$ cat config.mk
export PLATFORM = ihp-sg13g2
export DESIGN_NAME = sar_search_8
export DESIGN_NICKNAME = d
export VERILOG_FILES = /design/src/rtl/sar_pkg.sv /design/src/rtl/sar_search_8.sv
export SDC_FILE = /design/constraint.sdc
export NUM_CORES = 1
export LEC_CHECK = 0
export BUFFER_PORTS_ARGS = -buffer_cell sg13g2_buf_2
export CAP_MARGIN = 40
export CORE_AREA = 22 22 98 101
export CTS_CLUSTER_SIZE = 8
export DETAILED_ROUTE_END_ITERATION = 10
export DIE_AREA = 0 0 120 123
export GPL_TIMING_DRIVEN = 0
export PLACE_DENSITY_LB_ADDON = 0.05
export SETUP_SLACK_MARGIN = 0.02
export SYNTH_ARGS = -nofsm -noshare
export SYNTH_HDL_FRONTEND = slang
export SYNTH_SLANG_ARGS = --single-unit
$ cat constraint.sdc
create_clock -name CLK -period 1.1 [get_ports CLK]
set_clock_uncertainty 0.05 [all_clocks]
set_input_delay 0.275 -clock CLK [delete_from_list [all_inputs] [get_ports CLK]]
set_output_delay 0.275 -clock CLK [all_outputs]
set_load 0.005 [all_outputs]
$ cat src/rtl/sar_pkg.sv
// Shared types and constants for the successive-approximation search engine.
package sar_pkg;

    localparam int SAR_WIDTH  = 8;
    localparam int SETTLE_MAX = 15;
    localparam int CNT_W      = $clog2(SETTLE_MAX + 1);
    localparam int IDX_W      = $clog2(SAR_WIDTH);

    typedef enum logic [1:0] {
        IDLE,
        WAIT,
        SAMPLE,
        DONE
    } sar_state_t;

endpackage

$ cat src/rtl/sar_search_8.sv
// Bit-serial binary search that recovers the unknown operand of an external
// magnitude comparator by steering its probe operand from MSB to LSB.
module sar_search_8
    import sar_pkg::*;
#(
    parameter int SETTLE = 0
) (
    input  logic                 CLK,
    input  logic                 RST,
    input  logic                 Start,
    input  logic                 QAGB,
    input  logic                 QASB,
    input  logic                 QAEB,
    output logic [SAR_WIDTH-1:0] Probe,
    output logic [SAR_WIDTH-1:0] Result,
    output logic                 Done,
    output logic                 Busy,
    output logic                 Found,
    output logic                 Err
);

    localparam logic [CNT_W-1:0]     SETTLE_LD = CNT_W'(SETTLE);
    localparam logic [CNT_W-1:0]     CNT_ONE   = CNT_W'(1);
    localparam logic [IDX_W-1:0]     MSB_IDX   = IDX_W'(SAR_WIDTH - 1);
    localparam logic [IDX_W-1:0]     IDX_ONE   = IDX_W'(1);
    localparam logic [SAR_WIDTH-1:0] MSB_ONLY  = {1'b1, {(SAR_WIDTH - 1){1'b0}}};

    if (SETTLE < 0 || SETTLE > SETTLE_MAX) begin : g_bad_settle
        $error("sar_search_8: SETTLE out of range");
    end

    sar_state_t           state, state_n;
    logic [IDX_W-1:0]     bit_idx, bit_idx_n;
    logic [CNT_W-1:0]     cnt, cnt_n;
    logic [SAR_WIDTH-1:0] probe_n, result_n, trial;
    logic                 found_n, err_n;
    logic                 flags_ok;

    assign flags_ok = $onehot({QAGB, QASB, QAEB});

    always_comb begin
        state_n   = state;
        bit_idx_n = bit_idx;
        cnt_n     = cnt;
        probe_n   = Probe;
        result_n  = Result;
        found_n   = Found;
        err_n     = Err;
        trial     = Probe;
        unique case (state)
            IDLE: begin
                if (Start) begin
                    probe_n   = MSB_ONLY;
                    bit_idx_n = MSB_IDX;
                    cnt_n     = SETTLE_LD;
                    found_n   = 1'b0;
                    err_n     = 1'b0;
                    result_n  = '0;
                    state_n   = (SETTLE > 0) ? WAIT : SAMPLE;
                end
            end
            WAIT: begin
                cnt_n = cnt - CNT_ONE;
                if (cnt == CNT_ONE) begin
                    state_n = SAMPLE;
                end
            end
            SAMPLE: begin
                // Bad flag combinations take priority over any decision.
                if (!flags_ok) begin
                    err_n    = 1'b1;
                    result_n = '0;
                    state_n  = DONE;
                end else if (QAEB) begin
                    result_n = Probe;
                    found_n  = 1'b1;
                    state_n  = DONE;
                end else begin
                    if (QAGB) begin
                        trial[bit_idx] = 1'b0;
                    end
                    if (bit_idx == '0) begin
                        probe_n  = trial;
                        result_n = trial;
                        found_n  = 1'b0;
                        state_n  = DONE;
                    end else begin
                        trial[bit_idx - IDX_ONE] = 1'b1;
                        probe_n   = trial;
                        bit_idx_n = bit_idx - IDX_ONE;
                        cnt_n     = SETTLE_LD;
                        state_n   = (SETTLE > 0) ? WAIT : SAMPLE;
                    end
                end
            end
            DONE: begin
                state_n = IDLE;
            end
            default: begin
                state_n = IDLE;
            end
        endcase
    end

    always_ff @(posedge CLK or posedge RST) begin
        if (RST) begin
            state   <= IDLE;
            bit_idx <= MSB_IDX;
            cnt     <= '0;
            Probe   <= '0;
            Result  <= '0;
            Found   <= 1'b0;
            Err     <= 1'b0;
        end else begin
            state   <= state_n;
            bit_idx <= bit_idx_n;
            cnt     <= cnt_n;
            Probe   <= probe_n;
            Result  <= result_n;
            Found   <= found_n;
            Err     <= err_n;
        end
    end

    assign Busy = (state != IDLE);
    assign Done = (state == DONE);

endmodule

Word level (Yosys, flattened, before mapping)
Index checks and enable logic that the tools add are counted.
{"block": "word_totals", "wordCells": 86, "register_bits": 27, "in_bits": 6, "out_inout_bits": 20}
{"block": "classes", "addsub": 4, "reduce_logical": 14, "order_cmp": 4, "n_eq_ne": 13, "bitwise_logic": 3, "muxes": 41}
{"cell": "$mux W8", "n": 12}
{"cell": "$pmux W8 S2", "n": 2}
{"cell": "$mux W4", "n": 4}
{"cell": "$mux W3", "n": 4}
{"cell": "$ne A2 B2 Y1 const B", "n": 6}
{"cell": "$pmux W4 S3", "n": 1}
{"cell": "$mux W1", "n": 10}
{"cell": "$reduce_and A5 Y1", "n": 2}
{"cell": "$and A8 B8 Y8", "n": 1}
{"cell": "$lt A3 B4 Y1 const B", "n": 2}
{"cell": "$not A8 Y8", "n": 1}
{"cell": "$or A8 B8 Y8", "n": 1}
{"cell": "$pmux W2 S4", "n": 1}
{"cell": "$reduce_and A4 Y1", "n": 2}
{"cell": "$demux W1 S3", "n": 2}
{"cell": "$ge A3 B1 Y1 const B", "n": 2}
{"cell": "$pmux W3 S2", "n": 1}
{"cell": "$reduce_and A3 Y1", "n": 2}
{"cell": "$eq A2 B1 Y1 const B", "n": 2}
{"cell": "$eq A2 B2 Y1 const B", "n": 2}
{"cell": "$eq A4 B1 Y1 const B", "n": 1}
{"cell": "$mux W2", "n": 2}
{"cell": "$ne A4 B4 Y1 const B", "n": 1}
{"cell": "$pmux W1 S2", "n": 2}
{"cell": "11 further kinds", "n": 13}

Depth between registers and ports, before layout
Gate-level depths: netlist of the first run.
{"block": "logic_depth", "word_depth": 15, "ltp_mapped": 6, "ltp_nobuf": 4}

Least setup slack after synthesis of the first run
OpenSTA, ideal clock, no wires.
{"block": "synth_timing", "kind": "input port to flip-flop", "startpoint": "in QAGB", "endpoint": "reg Result[0]", "setup_time_ps": 122, "arrival_ps": 883, "n_path_buf": 1, "slack_ps": 45, "stages": 5, "required_time_ps": 928, "cell_sequence": "xnor2_1 -> nor3_2 -> o21ai_1 -> buf_4 -> mux2_1"}
{"block": "synth_between", "elab_chain_len": 8, "word_cells_on_any_way": 12, "classes_between": "add/sub (1); eq/ne (2); mux (8); reduce/logical (1)"}
{"item": "start: declaration", "line_no": "sar_search_8.sv:11", "rtl": "input logic QAGB,"}
{"item": "$mux W8", "line_no": "sar_search_8.sv:79", "rtl": "if (QAGB) begin"}
{"item": "$mux W8", "line_no": "sar_search_8.sv:74", "rtl": "end else if (QAEB) begin"}
{"item": "$mux W8", "line_no": "sar_search_8.sv:70", "rtl": "if (!flags_ok) begin"}
{"item": "$mux W8", "line_no": "sar_search_8.sv:50", "rtl": "unique case (state)"}
{"item": "$mux W8", "line_no": "sar_search_8.sv:82", "rtl": "if (bit_idx == '0) begin"}
{"item": "$mux W8", "line_no": "sar_search_8.sv:74"}
{"item": "$mux W8", "line_no": "sar_search_8.sv:70"}
{"item": "$pmux W8 S2", "line_no": "sar_search_8.sv:50"}
{"item": "end signal: assignment", "line_no": "sar_search_8.sv:119", "rtl": "Result <= result_n;"}
{"item": "end: declaration", "line_no": "sar_search_8.sv:15", "rtl": "output logic [SAR_WIDTH-1:0] Result,"}
Several ways; a longest one is shown, not always the timed one. The select of a mux whose other input is x is not followed.
A chain may end at the register's enable or synchronous reset.

Worst setup path after layout of the first run
{"block": "layout_timing", "startpoint": "in QAEB", "endpoint": "reg Probe[5]"}
{"block": "layout_between", "elab_chain_len": 5, "word_cells_on_any_way": 6, "classes_between": "add/sub (2); eq/ne (3); reduce/logical (1)"}
{"item": "start: declaration", "line_no": "sar_search_8.sv:13", "rtl": "input logic QAEB,"}
{"item": "$add A1 B1 Y2 (not written as such)", "line_no": "sar_search_8.sv:39", "rtl": "assign flags_ok = $onehot({QAGB, QASB, QAEB});"}
{"item": "$add A2 B1 Y2 (not written as such)", "line_no": "sar_search_8.sv:39"}
{"item": "$eq A2 B1 Y1", "line_no": "sar_search_8.sv:39"}
{"item": "$ne A2 B2 Y1 (no line)"}
{"item": "$reduce_and A4 Y1 (no line) *"}
{"item": "end signal: assignment", "line_no": "sar_search_8.sv:118", "rtl": "Probe <= probe_n;"}
{"item": "end: declaration", "line_no": "sar_search_8.sv:14", "rtl": "output logic [SAR_WIDTH-1:0] Probe,"}
Every way passes the cells marked *; elsewhere a longest branch is shown, timed or not.

==> flow_summary_export.csv, run 1 <==
group,metric,value,unit
timing,slew-limit-headroom,90.06,%
global_route,grt_max_degree,9,
timing,slew_viol_final,0,
yosys,ys_warn_count,1,
critical_path,path_max_fanout,8,
cells_and_area,drive_gt1_share,28.69,%
yosys,synth.net_count,177,
routing,drc_errors,0,
yosys,syn_inst,171,
global_route,use_metal3,8.325,%
clock_tree,clock_sinks,27,
floorplan,boundaryPins,26,
pwr,p_leak,160.9,nW
timing,timing.final.ws_setup,0.02418,ns
pwr,clkPwrFrac,9.7,%
pwr,internal_power,2.790,mW
critical_path,r2r-end,"Result[6]$_DFFE_PP0P_",
yosys,synth-main-ff-cell,"dfrbpq_1",
timing,worstMarginPinSlew,0.2493,ns
timing,finalHoldViolations,0,
global_route,grt.busiest_layer,"Metal2",
critical_path,rrSetupSlack,0.03,ns
cells_and_area,n_antenna_cell,0,
timing,fanout_violations,0,
yosys,syn_area,0.002765,mm2
yosys,ys_ff_latch,27,
pwr,pwr-share-comb,41.6,%
worst_hold_path,min_path_type,"in2reg",
timing,fin_crit,1.076,ns
job,maxCapViolCount,0,
clock_tree,path_clk_slew,0.06,ns
yosys,yosysTopAreaCell,"dfrbpq_1",
timing,maxClockFrequency,929.5,MHz
placement,dp_hpwl,4.138,mm
global_route,grt_use_total,5.615,%
routing,route.layer.metal2.wl,3.136,mm
routing,first_iter_violations,98,
clock_tree,cts_buffers,5,
worst_hold_path,hold_end,"state[1]$_DFFE_PP0P_",
critical_path,r2r_start,"bit_idx[2]$_DFFE_PP1P_",
yosys,yosysUniqueCellTypes,30,
worst_hold_path,min_delay_path_depth,3,
floorplan,fp-row-count,20,
floorplan,start_util,48.23,%
floorplan,taps,0,
critical_path,worstSetupStartpoint,"QAEB",
worst_hold_path,worstHoldStart,"Start",
timing,finalCritPeriodShare,97.80,%
critical_path,cp.required,1.12,ns
timing,holdWs,0.2258,ns
routing,metal4_length,387,um
yosys,synth_top_area_share,47.84,%
timing,grt_setup_unrepaired,"true",
yosys,avgSynthCellArea,16.17,um2
floorplan,core_region_area,0.005734,mm2
pwr,seqPwrFrac,48.7,%
global_route,grt_pass1_vias,1467,
floorplan,die_h,123,um
placement,gp_congestion,0.4950,
critical_path,reg2regPathDepth,7,
pwr,ir_drop,6.150,mV
routing,ant_nets,0,
routing,wl_metal3,2.465,mm
yosys,synth_most_common_cell,"dfrbpq_1",
cells_and_area,final_cell_area,0.003513,mm2
placement,port_buffers,25,
status,status,"finished clean",
global_route,overflow,0,
floorplan,dieArea,0.01476,mm2
clock_tree,holdBufCountCts,0,
routing,dr.pass1.iters,4,
global_route,antenna_found_initial,0,
placement,pre_cts_ws,-0.3647,ns
routing,num_vias,1466,
clock_tree,ctsHtreeMaxLevel,2,
global_route,grt_pass1_wl,9.223,mm
pwr,switching_share,30.31,%
global_route,metal4_usage,0.4394,%
yosys,yosysSeqAreaShare,47.84,%
clock_tree,cts-root-buf,"buf_4",
pwr,p_sw,1.213,mW
yosys,ys_top_cells_by_area,"dfrbpq_1 (48%), o21ai_1 (8.2%), mux2_1 (6.6%)",
critical_path,arrival,1.10,ns
routing,wl_per_cell,25.27,um
clock_tree,insertion_delay,0.20,ns
clock_tree,clock_path_buffers,2,
pwr,p_per_area,1140,mW/mm2
cells_and_area,fillCellCount,303,
floorplan,die_x,120,um
clock_tree,cts_tree,"done",
placement,place_area,0.003086,mm2
critical_path,crit_path_end_kind,"register",
routing,viasPerCell,6.186,
critical_path,worstSetupPathType,"in2reg",
cells_and_area,syn2layout_area_growth,27.03,%
cells_and_area,layout.nets,244,
timing,finalSetupViolations,0,
global_route,metal2_usage,14.41,%
routing,routed_wirelength,5.989,mm
critical_path,start_kind,"input pin",
yosys,ys_top_cells_by_count,"dfrbpq_1 (27), o21ai_1 (25), inv_1 (17), nor2_1 (14), nor3_1 (11)",
-- power by group through the flow --
stage                     Sequential (mW)  Combinational [mW]  Clock, mW
final                                1.95                1.67      0.388
after global routing                 1.98                1.82      0.429
after CTS                            1.95                1.71      0.398
after detailed placement             1.96                1.41          0
after global placement               1.94                1.34          0
after floorplan                      1.93               0.958          0
-- flip-flops by register name, summed over array words and instances (netlist names) --
register / flops
Err: 1
bit_idx: 3
Probe: 8
Found: 1
cnt: 4
Result: 8
state: 2
-- critical path: stages --
cell and delay, ns:
buf_2 0.09, buf_1 0.11, buf_1 0.18, nor3_2 0.16
buf_8 0.12, o21ai_1 0.07, a22oi_1 0.10
-- worst max-delay path by stage --
stage,endpoint,depth (start not counted)
6_report,Probe[5]$_DFFE_PP0P_,7
5_1_grt,Probe[5]$_DFFE_PP0P_,7
4_1_cts,Busy,5
3_5_place_dp,Result[6]$_DFFE_PP0P_,7
3_3_place_gp,Result[6]$_DFFE_PP0P_,6
2_1_floorplan,Result[0]$_DFFE_PP0P_,5
-- logic make-up after synthesis --
group / after synthesis / synth area share (%)
flops: 27 / 47.84
mux: 10 / 6.562
simple gates: 61 / 20.80
buf+inv: 27 / 7.678
compound gates: 42 / 15.02
xor+xnor: 4 / 2.100
-- per-layer routing --
metal	vias to the layer above	part of all wire [%]
Metal5	-	0
Metal3	60	41
Metal2	656	52
Metal4	0	6.5
Metal1	750	-
-- cell usage in the layout, fill, tap and decap left out, types with 8 or more instances in the layout --
master / synthesis / layout
buf_1: 4 / 30
buf_2: 1 / 29
o21ai_1: 25 / 25
dfrbpq_1: 27 / 23
inv_1: 17 / 17
nor2_1: 14 / 13
mux2_1: 10 / 10
buf_4: 4 / 10
a22oi_1: 9 / 9
nor3_1: 11 / 8
-- what timing repair did --
action | CTS | global route
setup endpoints to repair | 28 | 25
setup buffers | 23 | 3
gates resized for setup | 30 | 9
pin swaps | 9 | 6
cloned | 0 | 0
-- final cells by class --
type / instances / area, um2 / share of cell area, %
inverter: 17 / 94.35 / 2.686
clock buffer: 5 / 72.58 / 2.066
multi-input combinational: 117 / 1315 / 37.45
sequential: 27 / 1330 / 37.86
timing repair buffer: 62 / 589.7 / 16.79
clock inverter: 1 / 5.443 / 0.1550
buffer: 8 / 105.2 / 2.996
-- metrics by stage --
step | power (mW) | instances | setup TNS, ns | util [%]
after floorplan | 2.884 | 171 | 0 | -
after global placement | 3.280 | 196 | -6.370 | 52.18
after detailed placement | 3.366 | 209 | -4.735 | 53.83
after CTS | 4.056 | 236 | -0.002924 | 61.17
after global routing | 4.228 | 237 | -0.2053 | 61.27
final | 4.003 | 237 | 0 | 61.27
Note: power is estimated with default switching activity, not from simulation.
==> inputs of run 2 (changes only) <==
--- a/config.mk
+++ b/config.mk
@@ -7,10 +7,10 @@
 export LEC_CHECK = 0
 export BUFFER_PORTS_ARGS = -buffer_cell sg13g2_buf_2
 export CAP_MARGIN = 40
-export CORE_AREA = 22 22 98 101
+export CORE_AREA = 24 24 100 103
 export CTS_CLUSTER_SIZE = 8
 export DETAILED_ROUTE_END_ITERATION = 10
-export DIE_AREA = 0 0 120 123
+export DIE_AREA = 0 0 124 127
 export GPL_TIMING_DRIVEN = 0
 export PLACE_DENSITY_LB_ADDON = 0.05
 export SETUP_SLACK_MARGIN = 0.02
==> constraint.sdc (replaced) <==
create_clock -name CLK -period 1.3 [get_ports CLK]
set_clock_uncertainty 0.05 [all_clocks]
set_input_delay 0.325 -clock CLK [delete_from_list [all_inputs] [get_ports CLK]]
set_output_delay 0.325 -clock CLK [all_outputs]
set_load 0.005 [all_outputs]
==> flow_summary_export.csv, run 2 (synthesis results as in run 1) <==
group,metric,value,unit
status,status,"finished clean",
placement,dp_hpwl,4.242,mm
clock_tree,clock_sinks,27,
timing,slew_viol_final,0,
pwr,pwr-share-comb,39.4,%
global_route,grt_max_degree,9,
cells_and_area,stdcell_count,217,
critical_path,cp.required,1.33,ns
routing,first_iter_violations,134,
global_route,grt_pass1_vias,1390,
pwr,switching_share,29.79,%
global_route,antenna_found_initial,0,
clock_tree,cts-root-buf,"buf_4",
timing,finalHoldViolations,0,
pwr,p_sw,0.9636,mW
critical_path,start_kind,"register",
pwr,p_leak,171.3,nW
timing,fin_crit,1.203,ns
critical_path,worstSetupPathType,"reg2reg",
critical_path,timing.critical_path.cells,"buf_8 -> buf_4 -> nand2b_2 -> buf_1 -> buf_4 -> nor4_2 -> mux2_1",
critical_path,slowest_stage,"dfrbpq_1",
floorplan,start_util,48.23,%
pwr,p_per_area,993.8,mW/mm2
critical_path,timing.critical_path.max_delay_family,"buffers and inverters",
job,maxCapViolCount,0,
cells_and_area,final_common_cell,"buf_2",
floorplan,dieArea,0.01575,mm2
global_route,grt_pass1_wl,8.877,mm
cells_and_area,layout_common_cells,"buf_2 (28), dfrbpq_1 (27), o21ai_1 (25)",
routing,num_vias,1374,
floorplan,die_x,124,um
worst_hold_path,min_path_type,"reg2reg",
clock_tree,insertion_delay,0.21,ns
clock_tree,cts_tree,"done",
routing,wl_per_cell,25.53,um
floorplan,taps,0,
routing,routed_wirelength,5.540,mm
routing,dr.pass1.iters,4,
cells_and_area,syn2layout_area_growth,17.72,%
timing,finalCritPeriodShare,92.52,%
timing,worstMarginPinSlew,0.2815,ns
routing,viasPerCell,6.332,
critical_path,slowest_delay,0.20,ns
pwr,internal_power,2.271,mW
critical_path,crit_path_end_kind,"register",
routing,ant_nets,0,
clock_tree,ctsHtreeMaxLevel,2,
timing,fanout_violations,0,
pwr,clkPwrFrac,10.2,%
floorplan,die_h,127,um
clock_tree,cts_buffers,5,
placement,gp_congestion,0.4888,
pwr,seqPwrFrac,50.3,%
clock_tree,clock_path_buffers,2,
placement,placedCellCount,209,
cells_and_area,layout.nets,224,
floorplan,core_region_area,0.005734,mm2
routing,metal4_length,199,um
global_route,overflow,0,
timing,slew-limit-headroom,88.77,%
clock_tree,path_clk_slew,0.06,ns
pwr,ir_drop,6.021,mV
cells_and_area,drive_gt1_share,24.88,%
cells_and_area,top_regs,"Probe (8), Result (8), cnt (4)",
floorplan,fp-row-count,20,
critical_path,path_max_fanout,8,
routing,route.layer.metal2.wl,2.989,mm
floorplan,boundaryPins,26,
placement,port_buffers,25,
timing,holdWs,0.2559,ns
timing,maxClockFrequency,831.4,MHz
routing,wl_metal3,2.350,mm
routing,drc_errors,0,
timing,finalSetupViolations,0,
global_route,grt_use_total,4.988,%
critical_path,arrival,1.23,ns
pwr,power,3.235,mW
timing,grt_setup_unrepaired,"false",
critical_path,path_common_cell,"buf_4",
critical_path,crit_buf_inv,4,
cells_and_area,n_antenna_cell,0,
[run 2: changes by cell type in the layout (fill, tap and decap cells not counted), moves of 3 or more]
cell,previous run,this run
nor3_1,8,11
dfrbpq_1,23,27
buf_8,6,1
nor3_2,5,2
dfrbpq_2,4,0
buf_1,30,13
buf_4,10,13
[run 2: repair_timing]
item	CTS	global route
setup buffers	0	2
gates resized for setup	3	11
setup endpoints to repair	8	22
pin swaps	0	1
hold buffers	0	0
[run 2: path summary, 6_finish.rpt]
path	start	end	slack, ns	depth (start not counted)
hold / removal	Probe[2]$_DFFE_PP0P_	Probe[2]$_DFFE_PP0P_	0.26	2
setup / recovery	state[1]$_DFFE_PP0P_	Result[7]$_DFFE_PP0P_	0.1	7
setup reg to reg	state[1]$_DFFE_PP0P_	Result[7]$_DFFE_PP0P_	0.1	7
max in group asynchronous	RST	Result[4]$_DFFE_PP0P_	0.35	4
min in group asynchronous	RST	cnt[1]$_DFFE_PP0P_	0.45	3
hold reg to reg	Probe[2]$_DFFE_PP0P_	Probe[2]$_DFFE_PP0P_	0.26	2
[run 2: final cells by class]
type	count	area [um2]
plain buffers	10	119.8
clock buffers	5	72.58
inverters	17	92.53
multi-input cells	117	1274
flip-flops and latches	27	1323
fillers	322	2478
clock inverters	1	5.443
repair buffers	40	368.3
[run 2: layer usage]
layer / part of all wire, % / vias to the layer above / global-route usage (%)
Metal1: - / 711 / -
Metal2: 54 / 617 / 13.69
Metal3: 42 / 46 / 7.030
Metal4: 3.6 / 0 / 0.1501
Metal5: 0 / - / 0
[run 2: metrics by stage]
| step | area [um2] | util, % | setup TNS, ns | setup WS [ns] |
|---|---|---|---|---|
| after floorplan | 2765 | - | 0 | 0.1947 |
| after global placement | 2992 | 52.18 | -0.1222 | -0.05926 |
| after detailed placement | 3086 | 53.83 | -1.057 | -0.2084 |
| after CTS | 3179 | 55.44 | 0 | 0.01166 |
| after global routing | 3255 | 56.77 | 0 | 0.02425 |
| final | 3255 | 56.77 | 0 | 0.09725 |
[run 2: power by group through the flow]
stage          logic, mW  registers (mW)  clock network, mW
3_5_place_dp        1.20            1.65                  0
4_1_cts             1.22            1.63              0.342
6_report            1.28            1.63              0.331
2_1_floorplan      0.811            1.63                  0
3_3_place_gp        1.14            1.64                  0
5_1_grt             1.42            1.66              0.377
[run 2: worst min-delay path, delay by kind of cell (launching register included)]
| kind | cells | cell delay, ns |
|---|---|---|
| DFF | 1 | 0.20 |
| AOI/OAI and AO/OA | 1 | 0.04 |
| buffers and inverters | 1 | 0.04 |
==> inputs of run 3 (changes only) <==
--- a/config.mk
+++ b/config.mk
@@ -13,6 +13,7 @@
 export DIE_AREA = 0 0 124 127
 export GPL_TIMING_DRIVEN = 0
 export PLACE_DENSITY_LB_ADDON = 0.05
+export RECOVER_POWER = 50
 export SETUP_SLACK_MARGIN = 0.02
 export SYNTH_ARGS = -nofsm -noshare
 export SYNTH_HDL_FRONTEND = slang
==> flow_summary_export.csv, run 3 (synthesis results as in run 1) <==
group,metric,value,unit
status,status,"finished clean",
placement,port_buffers,25,
worst_hold_path,min_path_type,"reg2reg",
pwr,ir_drop,6.013,mV
routing,ant_nets,0,
cells_and_area,syn2layout_area_growth,16.60,%
pwr,pwr-share-comb,38.8,%
placement,gp_congestion,0.4888,
critical_path,r2r_start,"state[1]$_DFFE_PP0P_",
clock_tree,cts-root-buf,"buf_4",
clock_tree,clock_path_buffers,2,
placement,pre_cts_ws,-0.2084,ns
critical_path,arrival,1.25,ns
cells_and_area,layout.nets,224,
pwr,p_leak,171.1,nW
floorplan,taps,0,
floorplan,boundaryPins,26,
global_route,grt_pass1_vias,1390,
floorplan,dieArea,0.01575,mm2
floorplan,die_x,124,um
clock_tree,holdBufCountCts,0,
timing,fin_setup_tns,0,ns
floorplan,fp-row-count,20,
global_route,metal2_usage,13.69,%
clock_tree,path_clk_slew,0.05,ns
routing,viasPerCell,6.318,
cells_and_area,fin_util,56.23,%
timing,slew-limit-headroom,88.24,%
global_route,grt_max_degree,9,
routing,first_iter_violations,136,
clock_tree,ctsHtreeMaxLevel,2,
pwr,seqPwrFrac,50.8,%
cells_and_area,layout_common_cells,"buf_1 (30), dfrbpq_1 (27), o21ai_1 (25)",
global_route,antenna_found_initial,0,
floorplan,die_h,127,um
timing,worstMarginPinSlew,0.2949,ns
pwr,p_per_area,992.7,mW/mm2
timing,fanout_violations,0,
timing,maxClockFrequency,823.9,MHz
clock_tree,cts_buffers,5,
clock_tree,clock_sinks,27,
timing,finalSetupViolations,0,
pwr,clkPwrFrac,10.4,%
cells_and_area,final_common_cell,"buf_1",
global_route,overflow,0,
critical_path,reg2regPathDepth,7,
global_route,grt_pass1_wl,8.877,mm
global_route,grt.busiest_layer,"Metal2",
timing,finalCritPeriodShare,93.37,%
global_route,grt_use_total,4.988,%
routing,num_vias,1371,
floorplan,core_region_area,0.005734,mm2
critical_path,critPathCapture,"Result[6]$_DFFE_PP0P_",
routing,routed_wirelength,5.527,mm
routing,wl_per_cell,25.47,um
routing,dr.pass1.iters,4,
critical_path,path_max_fanout,8,
critical_path,r2r-end,"Result[7]$_DFFE_PP0P_",
routing,drc_errors,0,
timing,fin_crit,1.214,ns
job,maxCapViolCount,0,
critical_path,start_kind,"input pin",
clock_tree,insertion_delay,0.21,ns
timing,finalHoldViolations,0,
cells_and_area,top_regs,"Probe (8), Result (8), cnt (4)",
critical_path,worstSetupStartpoint,"QAGB",
pwr,switching_share,29.95,%
global_route,use_metal3,7.030,%
global_route,metal4_usage,0.1501,%
clock_tree,cts_tree,"done",
critical_path,crit_path_end_kind,"register",
placement,dp_hpwl,4.242,mm
pwr,p_sw,0.9584,mW
critical_path,cp.required,1.33,ns
cells_and_area,drive_gt1_share,17.05,%
timing,grt_setup_unrepaired,"false",
timing,timing.final.ws_setup,0.08624,ns
pwr,internal_power,2.242,mW
timing,holdWs,0.2539,ns
floorplan,start_util,48.23,%
critical_path,rrSetupSlack,0.11,ns
cells_and_area,n_antenna_cell,0,
critical_path,worstSetupPathType,"in2reg",
timing,slew_viol_final,0,
==> run 3: cell count changes in the layout (fill, tap and decap cells not counted) <==
cell and delta:
buf_1 +17, buf_2 -17
==> run 3: power by group through the flow <==
stage          registers [mW]  clock network [mW]  logic, mW
2_1_floorplan            1.63                   0      0.811
3_3_place_gp             1.64                   0       1.14
3_5_place_dp             1.65                   0       1.20
4_1_cts                  1.63               0.342       1.22
5_1_grt                  1.65               0.377       1.39
6_report                 1.63               0.332       1.24
==> run 3: worst min path at each step <==
stage                     cells after the start                 start                   end
after floorplan                               2  Probe[1]$_DFFE_PP0P_  Probe[1]$_DFFE_PP0P_
after global placement                        2  Probe[3]$_DFFE_PP0P_  Probe[3]$_DFFE_PP0P_
after detailed placement                      2  Probe[2]$_DFFE_PP0P_  Probe[2]$_DFFE_PP0P_
after CTS                                     2  Probe[1]$_DFFE_PP0P_  Probe[1]$_DFFE_PP0P_
after global routing                          2  Probe[5]$_DFFE_PP0P_  Probe[5]$_DFFE_PP0P_
final                                         2  Probe[2]$_DFFE_PP0P_  Probe[2]$_DFFE_PP0P_
==> run 3: critical path, stage by stage <==
cell	delay, ns
buf_2	0.10
xnor2_1	0.18
mux2_1	0.16
buf_4	0.08
buf_2	0.13
nor4_2	0.16
mux2_1	0.13
==> run 3: per-stage QoR <==
step	cells	instance area, um2	total power [mW]
detailed placement	209	3086	2.845
global route	217	3224	3.417
CTS	215	3179	3.192
global placement	196	2992	2.778
finish	217	3224	3.201
floorplan	171	2765	2.440
==> run 3: layout make-up <==
class | instances | area (um2)
Fill cell | 327 | 2509
Sequential cell | 27 | 1323
Clock buffer | 5 | 72.58
Clock inverter | 1 | 5.443
Timing Repair Buffer | 40 | 337.5
Inverter | 17 | 92.53
Multi-Input combinational cell | 117 | 1274
Buffer | 10 | 119.8
==> run 3: routing by layer <==
metal | vias to the layer above | wire [um] | share of wire [%]
Metal1 | 709 | - | -
Metal3 | 53 | 2334 | 42
Metal2 | 609 | 2920 | 53
Metal5 | - | 0 | 0
Metal4 | 0 | 273 | 4.9
==> run 3: repair_timing <==
item	4_1_cts	5_1_grt
cloned	0	0
hold endpoints to repair	0	0
endpoints found under the setup margin	8	22
pin swaps	0	1
setup buffers	0	2
resized for setup	3	11
